**config.mk**
```make
export PLATFORM = asap7
export DESIGN_NAME = regfile_write_arbiter_flat
export DESIGN_NICKNAME = d
export VERILOG_FILES = /design/src/rtl/regfile_write_arbiter_if.sv /design/src/rtl/regfile_write_arbiter.sv /design/src/flat_wrapper.sv
export SDC_FILE = /design/constraint.sdc
export NUM_CORES = 1
export LEC_CHECK = 0
export BUFFER_PORTS_ARGS = -buffer_cell BUFx2_ASAP7_75t_R
export CAP_MARGIN = 25
export CORE_MARGIN = 0.75
export CORE_UTILIZATION = 60
export CORNER = WC
export DETAILED_ROUTE_END_ITERATION = 8
export PLACE_DENSITY = 0.89
export SLEW_MARGIN = 10
export SYNTH_ARGS = -nofsm -noshare
export SYNTH_HDL_FRONTEND = slang
export SYNTH_HIERARCHICAL = 1
export SYNTH_MINIMUM_KEEP_SIZE = 0
export SYNTH_SLANG_ARGS = --single-unit
```
**constraint.sdc**
```tcl
# times in ps, capacitances in fF
create_clock -name clk -period 770 [get_ports clk]
set_clock_uncertainty 20 [all_clocks]
set_input_delay 115.5 -clock clk [delete_from_list [all_inputs] [get_ports clk]]
set_output_delay 115.5 -clock clk [all_outputs]
set_load 0.5 [all_outputs]
```
**src/rtl/regfile_write_arbiter_if.sv**
```systemverilog
// Write-back request/response bundle between two requesters (ALU, load unit)
// and the register-file write port, plus the pending-write scoreboard.
interface regfile_write_arbiter_if #(
  parameter int AW = 3,
  parameter int DW = 8
);
  logic              alu_valid;
  logic [AW-1:0]     alu_addr;
  logic [DW-1:0]     alu_data;
  logic              alu_ready;
  logic              mem_valid;
  logic [AW-1:0]     mem_addr;
  logic [DW-1:0]     mem_data;
  logic              mem_ready;
  logic              hold;
  logic              enable_write;
  logic [DW-1:0]     data_write;
  logic [AW-1:0]     data_write_address;
  logic [(1<<AW)-1:0] pending;

  modport master (
    output alu_valid, alu_addr, alu_data, mem_valid, mem_addr, mem_data, hold,
    input  alu_ready, mem_ready, enable_write, data_write, data_write_address, pending
  );

  modport slave (
    input  alu_valid, alu_addr, alu_data, mem_valid, mem_addr, mem_data, hold,
    output alu_ready, mem_ready, enable_write, data_write, data_write_address, pending
  );
endinterface

```
**src/rtl/regfile_write_arbiter.sv**
```systemverilog
// Two-requester register-file write arbiter: 1-entry holding buffer per requester,
// round-robin between different addresses, age order for same-address writes.
module regfile_write_arbiter_slot #(
  parameter int AW = 3,
  parameter int DW = 8
) (
  input  logic          clk,
  input  logic          rst,
  input  logic          load,
  input  logic          clear,
  input  logic [AW-1:0] req_addr,
  input  logic [DW-1:0] req_data,
  output logic          full,
  output logic [AW-1:0] addr,
  output logic [DW-1:0] data
);
  // load and clear never coincide: load needs empty, clear needs full
  always_ff @(posedge clk or posedge rst) begin
    if (rst) begin
      full <= 1'b0;
      addr <= '0;
      data <= '0;
    end else if (load) begin
      full <= 1'b1;
      addr <= req_addr;
      data <= req_data;
    end else if (clear) begin
      full <= 1'b0;
    end
  end
endmodule

module regfile_write_arbiter #(
  parameter int AW = 3,
  parameter int DW = 8
) (
  input logic                clk,
  input logic                rst,
  regfile_write_arbiter_if.slave bus
);
  localparam int NREQ = 2;   // lane 0 = ALU, lane 1 = MEM
  localparam int NREG = 1 << AW;

  logic [NREQ-1:0]         req_valid, full, load, gnt, stay;
  logic [NREQ-1:0][AW-1:0] req_addr, buf_addr;
  logic [NREQ-1:0][DW-1:0] req_data, buf_data;
  logic                    ptr, older, pick;
  logic                    enable_write;
  logic [DW-1:0]           data_write;
  logic [AW-1:0]           data_write_address;
  logic [NREG-1:0]         pending;

  assign req_valid = {bus.mem_valid, bus.alu_valid};
  assign req_addr  = {bus.mem_addr,  bus.alu_addr};
  assign req_data  = {bus.mem_data,  bus.alu_data};
  assign load      = req_valid & ~full;

  generate
    for (genvar g = 0; g < NREQ; g++) begin : g_slot
      regfile_write_arbiter_slot #(.AW(AW), .DW(DW)) u_slot (
        .clk      (clk),
        .rst      (rst),
        .load     (load[g]),
        .clear    (gnt[g]),
        .req_addr (req_addr[g]),
        .req_data (req_data[g]),
        .full     (full[g]),
        .addr     (buf_addr[g]),
        .data     (buf_data[g])
      );
    end
  endgenerate

  // same-address pairs follow age so the register sees writes in arrival order
  always_comb begin
    pick = full[1];
    if (&full) pick = (buf_addr[0] == buf_addr[1]) ? older : ptr;
    gnt = '0;
    if (!bus.hold && |full) gnt = pick ? 2'b10 : 2'b01;
  end

  assign stay = full & ~gnt;

  // older always names the sole occupant when only one buffer is full,
  // so a hold cycle never changes it
  always_ff @(posedge clk or posedge rst) begin
    if (rst) begin
      ptr                <= 1'b0;
      older              <= 1'b0;
      enable_write       <= 1'b0;
      data_write         <= '0;
      data_write_address <= '0;
    end else begin
      if (&stay)             older <= older;
      else if (stay[0])      older <= 1'b0;
      else if (stay[1])      older <= 1'b1;
      else if (load == 2'b10) older <= 1'b1;
      else if (load[0])      older <= 1'b0;
      enable_write <= |gnt;
      if (|gnt) begin
        ptr                <= gnt[0];
        data_write         <= buf_data[pick];
        data_write_address <= buf_addr[pick];
      end
    end
  end

  always_comb begin
    pending = '0;
    for (int i = 0; i < NREQ; i++)
      if (full[i]) pending[buf_addr[i]] = 1'b1;
    if (enable_write) pending[data_write_address] = 1'b1;
  end

  assign bus.alu_ready          = ~full[0];
  assign bus.mem_ready          = ~full[1];
  assign bus.enable_write       = enable_write;
  assign bus.data_write         = data_write;
  assign bus.data_write_address = data_write_address;
  assign bus.pending            = pending;
endmodule

```
**src/flat_wrapper.sv**
```systemverilog
// flat-port wrapper written by rule: the top's interface ports become plain ports
module regfile_write_arbiter_flat 
#(
  parameter int AW = 3,
  parameter int DW = 8
)
  (clk, rst, bus_alu_valid, bus_alu_addr, bus_alu_data, bus_mem_valid, bus_mem_addr, bus_mem_data, bus_hold, bus_alu_ready, bus_mem_ready, bus_enable_write, bus_data_write, bus_data_write_address, bus_pending);
  regfile_write_arbiter_if #(.AW(AW), .DW(DW)) bus_i ();
  input logic clk;
  input logic rst;
  input wire logic [$bits(bus_i.alu_valid)-1:0] bus_alu_valid;
  input wire logic [$bits(bus_i.alu_addr)-1:0] bus_alu_addr;
  input wire logic [$bits(bus_i.alu_data)-1:0] bus_alu_data;
  input wire logic [$bits(bus_i.mem_valid)-1:0] bus_mem_valid;
  input wire logic [$bits(bus_i.mem_addr)-1:0] bus_mem_addr;
  input wire logic [$bits(bus_i.mem_data)-1:0] bus_mem_data;
  input wire logic [$bits(bus_i.hold)-1:0] bus_hold;
  output wire logic [$bits(bus_i.alu_ready)-1:0] bus_alu_ready;
  output wire logic [$bits(bus_i.mem_ready)-1:0] bus_mem_ready;
  output wire logic [$bits(bus_i.enable_write)-1:0] bus_enable_write;
  output wire logic [$bits(bus_i.data_write)-1:0] bus_data_write;
  output wire logic [$bits(bus_i.data_write_address)-1:0] bus_data_write_address;
  output wire logic [$bits(bus_i.pending)-1:0] bus_pending;
  assign bus_i.alu_valid = bus_alu_valid;
  assign bus_i.alu_addr = bus_alu_addr;
  assign bus_i.alu_data = bus_alu_data;
  assign bus_i.mem_valid = bus_mem_valid;
  assign bus_i.mem_addr = bus_mem_addr;
  assign bus_i.mem_data = bus_mem_data;
  assign bus_i.hold = bus_hold;
  assign bus_alu_ready = bus_i.alu_ready;
  assign bus_mem_ready = bus_i.mem_ready;
  assign bus_enable_write = bus_i.enable_write;
  assign bus_data_write = bus_i.data_write;
  assign bus_data_write_address = bus_i.data_write_address;
  assign bus_pending = bus_i.pending;
  regfile_write_arbiter #(.AW(AW), .DW(DW)) u_core (.clk(clk), .rst(rst), .bus(bus_i));
endmodule
```
* Yosys cells after proc, flatten, opt, wreduce, memory -nomap -nowiden *
Cells that the tools add are included.

storage, ports and cells
  output and inout bits = 22
  bits in registers = 38
  word-level logic and storage cells = 67
  input bits = 27

cells by class
  equal/unequal tests = 2
  magnitude comparators = 7
  multiplexer cells = 25
  reduce and logical (&&, ||, !) cells = 13
  bitwise operators = 9

operators with widths
  operator                                                           number
  two-way mux 8 bit                                                  5
  bitwise OR 8 bit                                                   2
  two-way mux 1 bit                                                  13
  < comparator 3 x 4 -> 1 bit, second input constant                 3
  demux 1 bit (select 3 bit)                                         3
  greater-or-equal comparator 3 x 1 -> 1 bit, second input constant  3
  two-way mux 3 bit                                                  2
  AND reduction 2 bit                                                3
  AND 2 bit                                                          2
  logical AND 1 bit                                                  4
  two-way mux 2 bit                                                  2
  inverter 2 bit                                                     2
  nonzero test 2 bit                                                 2
  nonzero test 4 bit                                                 1
  OR reduction 2 bit                                                 2
  equality test 3 bit                                                1
  inverter 1 bit                                                     3
  equality test 2 bit, second input constant                         1
  < comparator 1 x 2 -> 1 bit, second input constant                 1
  logical NOT 1 bit                                                  1

* Depth between registers and ports, before layout *
Gate-level depths: netlist (run 1).

  depth after elaboration = 10
  depth in mapped cells = 8

* Hierarchy *
Netlist (run 1), hierarchy kept.

by module, submodules not included
  module                      cells an instance  seq. area each (µm²)  area each (µm²)  instances
  regfile_write_arbiter       158                5.307                 20.354           1
  regfile_write_arbiter_slot  52                 4.549                 7.888            2

* Worst setup path after synthesis (run 1) *
OpenSTA, ideal clock, no wires.

  path kind = reg2out
  from = reg u_core.g_slot[1].u_slot.full
  to = out bus_pending[1]
  required time = 634.5 ps
  slack = 282.3 ps
  data arrival time = 352.2 ps
  stages on the path, launching flop included = 7
  cells stage by stage = DFFASRHQNx1 -> INVx1 -> INVx1 -> BUFx2 -> NOR2x1 -> AO33x2 -> AO21x1

between the ends
  cells in the longest elaborated chain, start to end = 3

RTL lines
  what                               RTL line                      source
  start, declared                    regfile_write_arbiter.sv:13   output logic full,
  start signal, assigned             regfile_write_arbiter.sv:20   full <= 1'b0;
  start signal, assigned             regfile_write_arbiter.sv:24   full <= 1'b1;
  start signal, assigned             regfile_write_arbiter.sv:28   full <= 1'b0;
  two-way mux 8 bit (*)              regfile_write_arbiter.sv:111  if (full[i]) pending[buf_addr[i]] = 1'b1;
  bitwise OR 8 bit (no source line)  -
  two-way mux 8 bit (*)              regfile_write_arbiter.sv:112  if (enable_write) pending[data_write_address] = 1'b1;
  end, declared                      flat_wrapper.sv:23            output wire logic [$bits(bus_i.pending)-1:0] bus_pending;

Every way passes the cells marked *; elsewhere a longest branch is shown, timed or not.

* Worst setup path after layout (run 1) *
  from = reg u_core.g_slot[1].u_slot.full
  to = out bus_pending[2]

The elaborated chain is that of the path after synthesis.

==> qor.yml, run 1 <==
status:
  status: "finished clean"
clock_network:
  clkLatencyLatePin_ps: 78
  cts_resized: 0
  cts_buffers: 5
  cts_hold_buf: 0
  clk_pin_slew_ps: 54
  clock-sinks: 38
  cts_root_buf: "BUFx2"
  cts_tree: "done"
  clock_path_buffers: 2
  h-tree-depth: 2
  post-cts-setup-buffers: 0
timing:
  worst_pin_slew_ps: 182
  rsz0062_at_grt: "false"
  finalCritPeriodShare: 0.848
  layout_setup_ws_ps: 117
  slew_viol_final: 0
  final-hold-violation-count: 0
  min_period_ps: 653
  setup_viol: 0
  fin_hold_ws_ps: 40.1
  max_slew_margin: 0.431
  tns_ps: 0
  max_freq_mhz: 1530
grt:
  first_global_vias: 2261
  grt_usage: 0.0879
  grt_pass1_wl_um: 992
  grt_max_degree: 24
  grt_overflow: 0
routing:
  m3_wirelength_um: 276
  dr_wl_m4_um: 60
  drtIter0Drc: 58
  wl_m2_um: 220
  drt-total-wl_um: 580
  ant_nets: 0
  drc_errors: 0
  first_pass_iters: 4
  vias_per_cell: 6.27
  routedWlPerCell_um: 1.51
  vias: 2400
floorplan:
  fp-row-count: 28
  io_pins: 49
  fp.dieW_um: 9.26
  die_area_um2: 85.7
  core_um2: 58.4
  die_height_um: 9.26
  start_util: 0.619
run:
  maxCapViolations: 0
layout:
  postLayoutCoreUtil: 0.680
  antenna_cells: 0
  nFillCells: 313
  syn2layout_area_growth_pct: 9.81
  nets: 354
  drive_gt1_frac: 0.379
critical_path:
  required_ps: 635
  arrival_ps: 518
  path_class: "reg -> out"
  end_kind: "primary output"
  cp-start-kind: "flip-flop"
  cp_max_fo: 17
synthesis:
  synth.avg_cell_area_um2: 0.138
  ys_seq_area_frac: 0.399
  synthCells: 262
  synth_area_leader_cell: "DFFASRHQNx1"
  synthArstFlopShare: 1.00
  synth.top_cell.area_share: 0.399
  synth_area_um2: 36.1
  yosysMostFrequentCell: "INVx1"
  synth_seq_cells: 38
  synth_cell_types: 32
  synth_common_cells: "INVx1 (46), DFFASRHQNx1 (38), NAND2x1 (34)"
  synth.area.top_cells: "DFFASRHQNx1 (40%), NAND2x1 (8.2%), OA21x2 (6.2%), BUFx6f (6.1%), INVx1 (5.6%)"
  yosysWarnings: 35
  synth_ff_type: "DFFASRHQNx1"
placement:
  place_congestion: 0.581
  portBuffers: 48
  dp_slack_ps: 215
  dp_hpwl_um: 470
power:
  powerDensity_nw_per_um2: 6800
  ir_worst_vdd_v: 0.00146
  power_leakage_nw: 340
worst_hold_path:
  worstHoldPathType: "in -> reg"
==> layout by cell type (no fill, tap or decap), drive strengths merged <==
cell,netlist,routed
XNOR2,3,3
OAI21,2,2
AOI21,2,2
INV,49,50
NAND2,34,34
AOI221,1,1
OR5,11,11
AND3,3,3
TIEHI,3,38
BUF,26,55
AO31,1,1
AO21,9,9
AND5,1,1
OA21,22,22
AO211,1,1
DFFASRHQN,38,38
OR2,10,10
NOR2,8,8
XOR2,3,3
AO32,5,5
AO33,4,4
OA211,11,11
OA31,3,3
AND2,12,12
==> cell families after synthesis <==
| logic type | count (synthesis) | synth area share |
|---|---|---|
| buf+inv | 75 | 0.165 |
| flops | 38 | 0.399 |
| compound gates | 61 | 0.201 |
| xor+xnor | 6 | 0.0291 |
| other cells | 3 | 0.00363 |
| simple gates | 79 | 0.202 |
==> state kept, by name (all words and copies together) (netlist names) <==
| name | cells |
|---|---|
| u_core/ptr | 1 |
| u_core/g_slot.u_slot/addr | 6 |
| u_core/g_slot.u_slot/full | 2 |
| u_core/g_slot.u_slot/data | 16 |
| u_core/bus.data_write_address | 3 |
| u_core/bus.data_write | 8 |
| u_core/older | 1 |
| u_core/bus.enable_write | 1 |
==> metal layers <==
| metal | GRT usage | share of wire |
|---|---|---|
| M2 | 0.201 | 0.38 |
| M3 | 0.169 | 0.48 |
| M4 | 0.0331 | 0.10 |
| M5 | 0.0282 | 0.038 |
| M6 | 0 | 0 |
| M7 | 0 | 0 |
==> report_power, final <==
part | internal [W] | leakage [nW] | switching, W
sequential | 0.0000802 | 102 | 0.0000178
clock | 0.00000672 | 7.07 | 0.0000139
combinational | 0.0000773 | 231 | 0.0000736
==> final cells by class <==
type,instances,area (µm²),area share
multi-input combinational,146,15.6,0.394
sequential,38,14.4,0.363
timing repair buffer,49,3.57,0.0900
inverter,49,2.25,0.0566
tie,38,1.66,0.0419
tap,56,1.63,0.0412
clock buffer,6,0.437,0.0110
clock inverter,1,0.0875,0.00221
==> worst max-delay path, stage by stage (launching register included) <==
cell and delay (ps):
DFFASRHQNx1 104, INVx1 38, INVx1 92, NOR2x1 67, AO33x2 75, AO21x1 35
BUFx2 29
==> stage by stage <==
step,power (W),instance area (µm²),cells
final,0.000270,39.7,383
after global routing,0.000282,39.7,383
after CTS,0.000270,39.7,383
after detailed placement,0.000251,39.1,376
after global placement,0.000248,39.1,376
after floorplan,0.000258,37.7,297
==> worst paths after layout <==
kind                                         startpoint                               end  slack (ps)  cells after the start
max                        u_core/g_slot[1].u_slot/full                    bus_pending[2]         117                      6
min                                     bus_alu_data[0]   u_core/g_slot[0].u_slot/data[0]          40                      2
max reg2reg                u_core/g_slot[1].u_slot/full          u_core/bus.data_write[6]         207                      6
min reg2reg                u_core/g_slot[0].u_slot/full      u_core/g_slot[0].u_slot/full          62                      1
max in group asynchronous                           rst  u_core/bus.data_write_address[1]         619                      2
min in group asynchronous                           rst   u_core/g_slot[0].u_slot/data[6]          48                      2
(Power assumes the default switching activity.)
==> run 2: changes to the inputs <==
--- a/config.mk
+++ b/config.mk
@@ -5,13 +5,14 @@
 export SDC_FILE = /design/constraint.sdc
 export NUM_CORES = 1
 export LEC_CHECK = 0
+export ABC_AREA = 1
 export BUFFER_PORTS_ARGS = -buffer_cell BUFx2_ASAP7_75t_R
 export CAP_MARGIN = 25
 export CORE_MARGIN = 0.75
-export CORE_UTILIZATION = 60
+export CORE_UTILIZATION = 51
 export CORNER = WC
 export DETAILED_ROUTE_END_ITERATION = 8
-export PLACE_DENSITY = 0.89
+export PLACE_DENSITY = 0.81
 export SLEW_MARGIN = 10
 export SYNTH_ARGS = -nofsm -noshare
 export SYNTH_HDL_FRONTEND = slang
==> constraint.sdc (replaced) <==
# times in ps, capacitances in fF
create_clock -name clk -period 530 [get_ports clk]
set_clock_uncertainty 20 [all_clocks]
set_input_delay 79.5 -clock clk [delete_from_list [all_inputs] [get_ports clk]]
set_output_delay 79.5 -clock clk [all_outputs]
set_load 0.5 [all_outputs]
==> qor.yml, run 2 <==
floorplan:
  fp-row-count: 30
  start_util: 0.525
  fp.dieW_um: 9.83
  core_um2: 67.4
  io_pins: 49
  die_height_um: 9.83
  die_area_um2: 96.6
synthesis:
  yosysMostFrequentCell: "INVx1"
  synth_ff_type: "DFFASRHQNx1"
  synth.avg_cell_area_um2: 0.137
  synth_common_cells: "INVx1 (52), DFFASRHQNx1 (38), OAI21x1 (36)"
  synthCells: 259
  synth_seq_cells: 38
  synth_area_um2: 35.4
  synthArstFlopShare: 1.00
  synth_area_leader_cell: "DFFASRHQNx1"
  synth.area.top_cells: "DFFASRHQNx1 (41%), OAI21x1 (12%), AOI21x1 (8.2%), NAND2x2 (7.4%), INVx1 (6.4%)"
  ys_seq_area_frac: 0.407
  synth.top_cell.area_share: 0.407
  yosysWarnings: 35
  synth_cell_types: 23
critical_path:
  critical_path.n_buffers_inverters: 3
  cp.depth: 6
  end_kind: "primary output"
  cp_cell_sequence: "INVx1 -> BUFx2 -> AND2x2 -> AND3x1 -> OR3x1 -> BUFx2"
  path_class: "reg -> out"
  cp-start-kind: "flip-flop"
  worst-r2r-cell-count: 9
  crit_slowest_cell: "DFFASRHQNx1"
  cp_max_fo: 7
  max_stage_delay_ps: 109
  required_ps: 431
  arrival_ps: 407
  path_delay_family: "simple AND/OR/NAND/NOR gates"
  path_common_cell: "BUFx2"
clock_network:
  cts_buffers: 5
  clock_path_buffers: 2
  clk_pin_slew_ps: 50
  h-tree-depth: 2
  cts_root_buf: "BUFx2"
  cts_tree: "done"
  clkLatencyLatePin_ps: 77
  clock-sinks: 38
layout:
  nFillCells: 365
  seq_area_um2: 14.4
  drive_gt1_frac: 0.336
  mostFrequentLayoutCells: "BUFx2 (80), INVx1 (51), DFFASRHQNx1 (38), TIEHIx1 (38), OAI21x1 (36)"
  nets: 393
  syn2layout_area_growth_pct: 22.1
  antenna_cells: 0
  largest_register: "u_core/g_slot.u_slot/data"
  largest_register_ffs: 16
  multi_input_area_um2: 16.5
  fin_area_um2: 43.2
  final_common_cell: "BUFx2"
  largest_registers: "u_core/g_slot.u_slot/data: 16 flops, u_core/bus.data_write: 8 flops, u_core/g_slot.u_slot/addr: 6 flops"
routing:
  dr_wl_m4_um: 39
  routedWlPerCell_um: 1.48
  highest_layer: "M5"
  wl_m2_um: 225
  first_pass_iters: 3
  ant_nets: 0
  drt-total-wl_um: 632
  drtIter0Drc: 36
  vias_per_cell: 5.82
  drc_errors: 0
  vias: 2481
  m3_wirelength_um: 346
timing:
  max_slew_margin: 0.384
  min_period_ps: 507
  finalCritPeriodShare: 0.956
  worst_pin_slew_ps: 197
  max_freq_mhz: 1970
  layout_setup_ws_ps: 23.5
  setup_viol: 0
  slew_viol_final: 0
  final-hold-violation-count: 0
  rsz0062_at_grt: "false"
  tns_ps: 0
grt:
  first_global_vias: 2448
  grt_overflow: 0
  grt_max_degree: 17
  grt_usage: 0.0851
  grt_pass1_wl_mm: 1.07
power:
  power_leakage_nw: 382
  ir_worst_vdd_v: 0.00283
  powerDensity_nw_per_um2: 9550
run:
  maxCapViolations: 0
placement:
  place_congestion: 0.524
  portBuffers: 48
  dp_slack_ps: 58.3
  placed_area_um2: 41.2
  dp_hpwl_um: 501
worst_hold_path:
  hold_depth: 3
  worstHoldPathType: "in -> reg"
status:
  status: "finished clean"
run 2: repair_timing:
action	CTS	global route
endpoints found under the hold margin	12	7
endpoints found under the setup margin	0	4
hold buffers	12	7
setup buffers	0	1
resized for setup	0	1
run 2: path summary, 6_finish.rpt:
kind / start / slack [ps] / endpoint
max: u_core/g_slot[1].u_slot/full / 23 / bus_pending[5]
min: bus_mem_data[4] / 5 / u_core/g_slot[1].u_slot/data[4]
max reg2reg: u_core/g_slot[0].u_slot/addr[0] / 51 / u_core/bus.data_write[3]
min reg2reg: u_core/g_slot[0].u_slot/data[7] / 61 / u_core/g_slot[0].u_slot/data[7]
max in group asynchronous: rst / 414 / u_core/bus.data_write[4]
min in group asynchronous: rst / 19 / u_core/g_slot[1].u_slot/data[3]
run 2: cell type report:
class | count | share of cell area
Multi-Input combinational cell | 150 | 0.383
Sequential cell | 38 | 0.334
Timing Repair Buffer | 78 | 0.136
Inverter | 55 | 0.0571
Tap cell | 60 | 0.0405
Tie cell | 38 | 0.0385
Clock buffer | 7 | 0.0118
run 2: kinds of logic after synthesis:
group,after synthesis,share of synthesized area
flops,38,0.407
buf+inv,68,0.122
simple gates,82,0.240
xor+xnor,3,0.0144
other cells,3,0.00371
compound gates,65,0.213
run 2: worst register-to-register path, stage delays in order (launching register included):
cell and delay, ps:
DFFASRHQNx1 106, INVx1 48, XOR2x1 54, NOR3x1 34, AOI21x1 32, NAND2x2 27, NAND2x2 29, BUFx3 55
AOI21x1 26, AOI21x1 21
run 2: power by group:
| group | switching (W) | leakage, nW | internal (W) |
|---|---|---|---|
| Sequential | 0.0000245 | 91.3 | 0.000116 |
| Clock | 0.0000200 | 6.60 | 0.0000104 |
| Combinational | 0.000140 | 284 | 0.000102 |
| Total | 0.000184 | 382 | 0.000228 |
run 2: metrics by stage:
step / hold slack (ps) / utilization / std cells / power (W)
final: 4.63 / 0.641 / 426 / 0.000413
after CTS: 0.0769 / 0.632 / 418 / 0.000412
after detailed placement: 62.0 / 0.612 / 399 / 0.000382
after global placement: 61.7 / 0.612 / 399 / 0.000377
after global routing: 0.0828 / 0.641 / 426 / 0.000431
after floorplan: 59.1 / - / 294 / 0.000342
run 2: metal layers:
layer / vias up / GRT usage
M7: - / 0
M6: 0 / 0
M5: 0 / 0.0279
M4: 26 / 0.0229
M3: 108 / 0.192
M2: 1360 / 0.168
M1: 987 / -
